File: src/rtl/hamming_code_encoder_if.sv
// Hamming(7,4) encoder bus: input word plus parity select, and the registered codeword.
interface hamming_code_encoder_if;
    logic       in_valid;
    logic [4:1] data_in;
    logic       parity_type;
    logic [7:1] code_out;
    logic       out_valid;

    // Source of data words; sink of codewords
    modport master (
        output in_valid,
        output data_in,
        output parity_type,
        input  code_out,
        input  out_valid
    );

    // Encoder side
    modport slave (
        input  in_valid,
        input  data_in,
        input  parity_type,
        output code_out,
        output out_valid
    );
endinterface

File: src/rtl/hamming_code_encoder.sv
// Registered Hamming(7,4) encoder with per-word even/odd parity select.
// Codeword bit index equals Hamming position: parity at 1, 2, 4; data at 3, 5, 6, 7.
module hamming_code_encoder (
    input  logic                    clk,
    input  logic                    rst_n,
    hamming_code_encoder_if.slave   bus
);

    localparam int unsigned DATA_W = 4;
    localparam int unsigned CODE_W = 7;

    logic [CODE_W:1] code_q;
    logic [CODE_W:1] code_d;
    logic            valid_q;
    logic            valid_d;

    // Build the codeword; odd parity inverts all three parity bits.
    function automatic logic [CODE_W:1] encode(input logic [DATA_W:1] d, input logic odd);
        logic [CODE_W:1] c;
        c[1] = d[1] ^ d[2] ^ d[4] ^ odd;
        c[2] = d[1] ^ d[3] ^ d[4] ^ odd;
        c[3] = d[1];
        c[4] = d[2] ^ d[3] ^ d[4] ^ odd;
        c[5] = d[2];
        c[6] = d[3];
        c[7] = d[4];
        return c;
    endfunction

    // Next state: load a new codeword only on accepted words, otherwise hold and drop valid.
    always_comb begin
        code_d  = code_q;
        valid_d = 1'b0;
        if (bus.in_valid) begin
            code_d  = encode(bus.data_in, bus.parity_type);
            valid_d = 1'b1;
        end
    end

    // Output registers, cleared asynchronously by reset.
    always_ff @(posedge clk or negedge rst_n) begin
        if (!rst_n) begin
            code_q  <= '0;
            valid_q <= 1'b0;
        end else begin
            code_q  <= code_d;
            valid_q <= valid_d;
        end
    end

    assign bus.code_out  = code_q;
    assign bus.out_valid = valid_q;

endmodule

File: src/flat_wrapper.sv
// flat-port wrapper written by rule: the top's interface ports become plain ports
module hamming_code_encoder_flat 
  (clk, rst_n, bus_in_valid, bus_data_in, bus_parity_type, bus_code_out, bus_out_valid);
  hamming_code_encoder_if bus_i ();
  input  logic clk;
  input  logic rst_n;
  input wire logic [$bits(bus_i.in_valid)-1:0] bus_in_valid;
  input wire logic [$bits(bus_i.data_in)-1:0] bus_data_in;
  input wire logic [$bits(bus_i.parity_type)-1:0] bus_parity_type;
  output wire logic [$bits(bus_i.code_out)-1:0] bus_code_out;
  output wire logic [$bits(bus_i.out_valid)-1:0] bus_out_valid;
  assign bus_i.in_valid = bus_in_valid;
  assign bus_i.data_in = bus_data_in;
  assign bus_i.parity_type = bus_parity_type;
  assign bus_code_out = bus_i.code_out;
  assign bus_out_valid = bus_i.out_valid;
  hamming_code_encoder u_core (.clk(clk), .rst_n(rst_n), .bus(bus_i));
endmodule
File: config.mk
export PLATFORM = ihp-sg13g2
export DESIGN_NAME = hamming_code_encoder_flat
export DESIGN_NICKNAME = d
export VERILOG_FILES = /design/src/rtl/hamming_code_encoder_if.sv /design/src/rtl/hamming_code_encoder.sv /design/src/flat_wrapper.sv
export SDC_FILE = /design/constraint.sdc
export NUM_CORES = 1
export LEC_CHECK = 0
export BUFFER_PORTS_ARGS = -buffer_cell sg13g2_buf_2
export CORE_AREA = 20 20 83 86
export DETAILED_ROUTE_END_ITERATION = 12
export DIE_AREA = 0 0 103 106
export PLACE_DENSITY_LB_ADDON = 0.12
export SYNTH_ARGS = -nofsm -noshare
export SYNTH_HDL_FRONTEND = slang
export SYNTH_SLANG_ARGS = --single-unit
File: constraint.sdc
create_clock -name clk -period 0.8 [get_ports clk]
set_clock_uncertainty 0.1 [all_clocks]
set_input_delay 0.08 -clock clk [delete_from_list [all_inputs] [get_ports clk]]
set_output_delay 0.08 -clock clk [all_outputs]
set_load 0.01 [all_outputs]
======== After elaboration in Yosys (flattened, before gate mapping) ========
Index checks and enable logic that the tools add are counted.
operators by class
  multiplexer cells ....................... 1
  bitwise logic cells ..................... 9
operators by type and width
  kind         count
  $xor 1x1->1  9
  $mux 1       1
storage, ports and cells
  register bits ........................... 8
  input port bits ......................... 8
  output and inout bits ................... 8
  word-level logic and storage cells ...... 12

======== Longest topological paths before layout ========
Gate-level depths: netlist of the first run.
  word-level depth ........................ 3
  depth in mapped cells ................... 3
  gate-level depth less buffers ........... 3

======== Least setup slack after synthesis of the first run ========
OpenSTA, ideal clock, no wires.
  kind .................................... input to register
  from .................................... input bus_parity_type
  to ...................................... register u_core.code_q (netlist bit u_core.bus.code_out[1])
  setup time .............................. 0.124 ns
  data arrival time ....................... 0.416 ns
  required time ........................... 0.576 ns
  slack ................................... 0.161 ns
  stages .................................. 3
  cell sequence ........................... xnor2_1 > xnor2_1 > a21oi_1
on the way
  word-level cells in the longest chain between the ends .. 1
RTL lines
  element               line                        text
  from (decl)           flat_wrapper.sv:9           input wire logic [$bits(bus_i.parity_type)-1:0] bus_parity_type;
  $xor 1x1->1           hamming_code_encoder.sv:20  c[1] = d[1] ^ d[2] ^ d[4] ^ odd;
  to (signal assigned)  hamming_code_encoder.sv:46  code_q <= code_d;
  to (decl)             hamming_code_encoder.sv:12  logic [CODE_W:1] code_q;
No other way between the ends.
A chain may end at the register's enable or synchronous reset.

======== Final worst setup path of the first run ========
  from .................................... input bus_in_valid
  to ...................................... register u_core.valid_q, in the netlist u_core.bus.out_valid
on the way
  word-level cells in the longest chain between the ends .. 1
RTL lines
  element               line                        text
  from (decl)           flat_wrapper.sv:7           input wire logic [$bits(bus_i.in_valid)-1:0] bus_in_valid;
  $mux 1                hamming_code_encoder.sv:34  if (bus.in_valid) begin
  to (signal assigned)  hamming_code_encoder.sv:47  valid_q <= valid_d;
  to (decl)             hamming_code_encoder.sv:14  logic valid_q;
No other way between the ends.

==> results of run 1 <==
-- final cells by class --
class	count	area, µm²	area share
clock buffers	3	27.2	0.0336
multi-input cells	17	223	0.276
flip-flops and latches	8	392	0.484
repair buffers	18	167	0.206
-- sequential cells by signal, summed over array words and instances (netlist names) --
| register | count |
|---|---|
| u_core.bus.code_out | 7 |
| u_core.bus.out_valid | 1 |
-- synthesized netlist by cell type --
cell type,number
buf_4,1
nor2_1,3
a21oi_1,3
xnor2_1,7
dfrbpq_1,8
mux2_1,4
-- metrics by stage --
stage                     area, µm²  hold WS, ns
after floorplan                 630       0.0122
after global placement          766        0.150
after detailed placement        766        0.152
after CTS                       809       0.0248
after global routing            809       0.0232
final                           809       0.0320
-- routing by layer --
layer,vias up,share of wire,GRT usage,wire (µm)
Metal3,0,0.57,0.0382,758
Metal5,-,0,0,0
Metal2,101,0.43,0.0400,583
Metal1,132,-,-,-
Metal4,0,0,0,0
-- cells by family after synthesis --
kind of cell / Yosys count / share of synthesized area
buffers and inverters: 1 / 0.0231
xor gates and xnor gates: 7 / 0.161
DFF: 8 / 0.622
muxes: 4 / 0.115
and+or+nand+nor: 3 / 0.0346
AOI/OAI and AO/OA: 3 / 0.0432
-- how the worst min path moves through the flow --
stage                         startpoint                     end  depth (start not counted)
final                     bus_data_in[3]  u_core.bus.code_out[7]                          2
after global routing      bus_data_in[3]  u_core.bus.code_out[7]                          2
after CTS                 bus_data_in[3]  u_core.bus.code_out[7]                          2
after detailed placement    bus_in_valid    u_core.bus.out_valid                          1
after global placement      bus_in_valid    u_core.bus.out_valid                          1
after floorplan             bus_in_valid    u_core.bus.out_valid                          0
-- where the power goes --
group          switching [W]  internal (W)  total (W)
registers          0.0000135      0.000586   0.000599
logic              0.0000596     0.0000700   0.000130
clock network      0.0000844     0.0000741   0.000159
total               0.000157      0.000730   0.000888
-- timing repair --
| item | CTS | global route |
|---|---|---|
| hold buffers | 1 | 0 |
| hold endpoints to repair | 1 | 0 |
| setup endpoints to repair | 0 | 0 |
==> flow_metrics.env, run 1 <==
export IMPL_cpPeakStageDelay_ns=0.40
export IMPL_slowest_stage="dlygate4sd3_1"
export IMPL_fin_crit_ns=0.649
export IMPL_grt_max_degree=9
export IMPL_post_drt_wl_per_cell_um=29.2
export IMPL_yosysSeqAreaShare=0.622
export IMPL_start_util=0.167
export IMPL_final_core_util=0.214
export IMPL_critPathLaunch="bus_in_valid"
export IMPL_cts_made_buffers=3
export IMPL_ant_nets=0
export IMPL_syn_area_per_cell_um2=24.2
export IMPL_grt_usage=0.0196
export IMPL_rsz0062_at_grt="no"
export IMPL_first_global_vias=301
export IMPL_drv_fanout=0
export IMPL_min_period_over_period=0.812
export IMPL_ys_types=6
export IMPL_numPortBuffers=15
export IMPL_hold_viol_final=0
export IMPL_clkLatencyLatePin_ns=0.15
export IMPL_maxCapViolations=0
export IMPL_fin_setup_tns_ns=0
export IMPL_cts_buffer_depth=2
export IMPL_pin_count=16
export IMPL_rows=16
export IMPL_die_h_um=106
export IMPL_worst_slack_ns=0.151
export IMPL_max_slew_margin=0.917
export IMPL_htree_levels=1
export IMPL_startpoint_type="input pin"
export IMPL_layout_commonest_cell="buf_2"
export IMPL_drc_errors=0
export IMPL_crit_buf_inv=2
export IMPL_ys_top_cells_by_area="dfrbpq_1 (62%), xnor2_1 (16%), mux2_1 (12%)"
export IMPL_r2r_end="u_core.bus.code_out[3]"
export IMPL_tightest_slew_ns=0.208
export IMPL_synth_top_area_frac=0.622
export IMPL_status="finished clean"
export IMPL_leakagePower_nw=187
export IMPL_area_growth_syn_to_layout_pct=28.5
export IMPL_worstHoldPathType="input pin to flip-flop"
export IMPL_taps=0
export IMPL_crit_chain="buf_2 > dlygate4sd3_1"
export IMPL_yosysTopAreaCell="dfrbpq_1"
export IMPL_cts_repair_resized=0
export IMPL_synth_cells=26
export IMPL_max_freq_ghz=1.54
export IMPL_cts_setup_buffers=0
export IMPL_ys_ff_latch=8
export IMPL_r2r_start="u_core.bus.code_out[3]"
export IMPL_rr_worst_depth=1
export IMPL_cp_arrival_ns=0.59
export IMPL_antenna_found_initial=0
export IMPL_end_kind="flip-flop"
export IMPL_wl_um=1340
export IMPL_path_class="input pin to flip-flop"
export IMPL_cts_sinks=8
export IMPL_hpwl_um=1110
export IMPL_p_total_w=0.000888
export IMPL_nets=56
export IMPL_gr_total_overflow=0
export IMPL_final_cell_mix="buf_2 (18), dfrbpq_1 (8), xnor2_1 (7), mux2_1 (4)"
export IMPL_clock_root_buffer="buf_2"
export IMPL_nFillCells=276
export IMPL_dieArea_um2=10900
export IMPL_reg2reg_slack_ns=0.29
export IMPL_cp_required_ns=0.74
export IMPL_core_region_area_um2=3770
export IMPL_drt_pass1_iterations=2
export IMPL_dp_cells=42
export IMPL_place_gp_congestion=0.501
export IMPL_worst_path_stages=2
export IMPL_layout_drive_gt1_share=0.391
export IMPL_drt_initial_drc_count=3
export IMPL_worstPathMaxFanout=8
export IMPL_fin_cells=46
export IMPL_finalSetupViolations=0
export IMPL_die_w_um=103
export IMPL_cts_clk_slew_worst_paths_ns=0.05
export IMPL_crit_family="buffers and inverters"
export IMPL_diodes=0
export IMPL_yosys_warnings=1
export IMPL_syn_nets=34
export IMPL_dr_total_vias=233
export IMPL_vias_per_cell=5.07
export IMPL_ir_drop_uv=6000
export IMPL_preCtsSetupSlack_ns=0.00335
export IMPL_syn_cell_area_um2=630
export IMPL_cts_tree="done"
export IMPL_grt_pass1_wl_um=2050
export IMPL_endpoint="u_core.bus.out_valid"
export IMPL_drv_slew=0
export IMPL_power_density_nw_per_um2=1100
No activity file was read; power rests on OpenSTA's default activity.
==> run 2: changes to the inputs <==
- ABC_AREA: default -> 1
==> run 2 against run 1 <==
  * Area after synthesis rose by 15%
  * Register-to-register slack barely moved
  * Clock power rose by 3%
  * Sequential cell count did not move
  * Core utilization rose by 2.3 points
  * Sequential power fell by 0.7%
  * Total power rose by 0.94%
==> flow_metrics.env, run 2 <==
export IMPL_drt_pass1_iterations=2
export IMPL_synth_top_area_frac=0.540
export IMPL_dr_total_vias=290
export IMPL_ys_types=9
export IMPL_multi_input_area_um2=305
export IMPL_power_density_nw_per_um2=999
export IMPL_startpoint_type="flip-flop"
export IMPL_grt_pass1_wl_um=2220
export IMPL_die_h_um=106
export IMPL_yosysSeqAreaShare=0.540
export IMPL_fin_crit_ns=0.618
export IMPL_nFillCells=273
export IMPL_finalSetupViolations=0
export IMPL_syn_nets=45
export IMPL_crit_buf_inv=1
export IMPL_synth_most_common_cell="nand2_1"
export IMPL_crit_family="flip-flops"
export IMPL_leakagePower_nw=182
export IMPL_reg2reg_slack_ns=0.28
export IMPL_hold_viol_final=0
export IMPL_path_class="flip-flop to primary output"
export IMPL_taps=0
export IMPL_vias_per_cell=5.18
export IMPL_status="finished clean"
export IMPL_syn_area_per_cell_um2=19.6
export IMPL_regArea_um2=392
export IMPL_min_period_over_period=0.772
export IMPL_r2r_start="u_core.bus.code_out[7]"
export IMPL_cts_tree="done"
export IMPL_cp_required_ns=0.62
export IMPL_clock_root_buffer="buf_2"
export IMPL_synth_cells=37
export IMPL_layout_commonest_cell="buf_2"
export IMPL_first_global_vias=363
export IMPL_crit_chain="buf_2"
export IMPL_numPortBuffers=15
export IMPL_syn_cell_area_um2=726
export IMPL_worst_path_stages=1
export IMPL_fin_setup_tns_ns=0
export IMPL_layout_drive_gt1_share=0.357
export IMPL_ant_nets=0
export IMPL_place_gp_congestion=0.491
export IMPL_ys_top_cells_by_area="dfrbpq_1 (54%), nand2_1 (12%), xnor2_1 (8.0%)"
export IMPL_cts_clk_slew_worst_paths_ns=0.05
export IMPL_tightest_slew_ns=0.125
export IMPL_dieArea_um2=10900
export IMPL_start_util=0.192
export IMPL_slowest_stage="dfrbpq_1"
export IMPL_gr_total_overflow=0
export IMPL_grt_usage=0.0205
export IMPL_yosysTopAreaCell="dfrbpq_1"
export IMPL_core_region_area_um2=3770
export IMPL_worstHoldPathType="input pin to flip-flop"
export IMPL_dp_cells=52
export IMPL_area_growth_syn_to_layout_pct=23.5
export IMPL_route_layer_metal2_wl_um=621
export IMPL_post_cts_hold_buffer_count=1
export IMPL_critPathLaunch="u_core.bus.code_out[6]"
export IMPL_max_freq_ghz=1.62
export IMPL_wl_um=1410
export IMPL_drt_initial_drc_count=4
export IMPL_antenna_found_initial=0
export IMPL_rows=16
export IMPL_cp_arrival_ns=0.44
export IMPL_cts_made_buffers=3
export IMPL_synth_ff_type="dfrbpq_1"
export IMPL_diodes=0
export IMPL_yosys_warnings=1
export IMPL_cts_sinks=8
export IMPL_clkLatencyLatePin_ns=0.16
export IMPL_max_slew_margin=0.950
export IMPL_drv_slew=0
export IMPL_cts_setup_buffers=0
export IMPL_final_cell_mix="buf_2 (18), nand2_1 (12), dfrbpq_1 (8), xor2_1 (4), xnor2_1 (4)"
export IMPL_cpPeakStageDelay_ns=0.20
export IMPL_ys_ff_latch=8
export IMPL_endpoint="bus_code_out[5]"
export IMPL_metal4_length_um=0
export IMPL_post_drt_wl_per_cell_um=25.3
export IMPL_largest_register_ffs=7
export IMPL_ir_drop_uv=2010
export IMPL_drv_fanout=0
export IMPL_cts_buffer_depth=2
export IMPL_end_kind="primary output"
export IMPL_wl_metal3_um=793
export IMPL_r2r_end="u_core.bus.code_out[7]"
export IMPL_fin_cells=56
export IMPL_cts_repair_resized=0
export IMPL_htree_levels=1
export IMPL_worstPathMaxFanout=2
export IMPL_pin_count=16
export IMPL_drc_errors=0
export IMPL_maxCapViolations=0
export IMPL_hpwl_um=1150
export IMPL_synthTopCellsByCount="nand2_1 (12), dfrbpq_1 (8), xnor2_1 (4), xor2_1 (4)"
export IMPL_rsz0062_at_grt="no"
export IMPL_die_w_um=103
export IMPL_nets=66
export IMPL_grt_max_degree=9
export IMPL_rr_worst_depth=1
[run 2: cell types whose count changed in the layout (fill, tap and decap cells not counted), sizes merged, moves of 3 or more]
| cell | change |
|---|---|
| a21oi | -3 |
| nand2 | +12 |
| nand3 | +3 |
| nor2 | -3 |
| xnor2 | -3 |
| xor2 | +4 |
[run 2: worst min-delay path by stage]
stage | from | to | slack [ns] | depth (start not counted)
after global placement | bus_in_valid | u_core.bus.out_valid | 0.08 | 1
after floorplan | bus_in_valid | u_core.bus.out_valid | 0.01 | 0
after CTS | bus_data_in[1] | u_core.bus.code_out[5] | 0.03 | 2
final | bus_data_in[2] | u_core.bus.code_out[6] | 0.03 | 2
after global routing | bus_data_in[1] | u_core.bus.code_out[5] | 0.03 | 2
after detailed placement | bus_in_valid | u_core.bus.out_valid | 0.08 | 1
[run 2: layout make-up]
cell class,count,area share
clock buffers,3,0.0304
flip-flops and latches,8,0.437
inverters,1,0.00607
repair buffers,17,0.186
multi-input cells,27,0.340
[run 2: cells by family after synthesis]
logic type / share of synthesized area
flops: 0.540
simple gates: 0.158
xor+xnor: 0.160
buf+inv: 0.0400
mux: 0.103
[run 2: report_power, final]
group / switching (W) / internal [W]
sequential: 0.0000130 / 0.000582
clock: 0.0000899 / 0.0000743
combinational: 0.0000637 / 0.0000725
total: 0.000167 / 0.000729
[run 2: per-layer routing]
layer   part of all wire  up-vias  GRT usage
Metal1                 -      163          -
Metal2              0.44      127     0.0437
Metal3              0.56        0     0.0388
Metal4                 0        0          0
Metal5                 0        -          0
[run 2: through the flow]
step	setup WS (ns)	hold slack, ns	total power [W]	utilization	instance area, µm²
final	0.182	0.0336	0.000896	0.238	896
after global routing	0.139	0.0345	0.000929	0.238	896
after CTS	0.164	0.0349	0.000906	0.238	896
after detailed placement	0.104	0.0803	0.000742	0.226	853
after global placement	0.0990	0.0797	0.000744	0.226	853
after floorplan	0.268	0.0122	0.000671	-	726
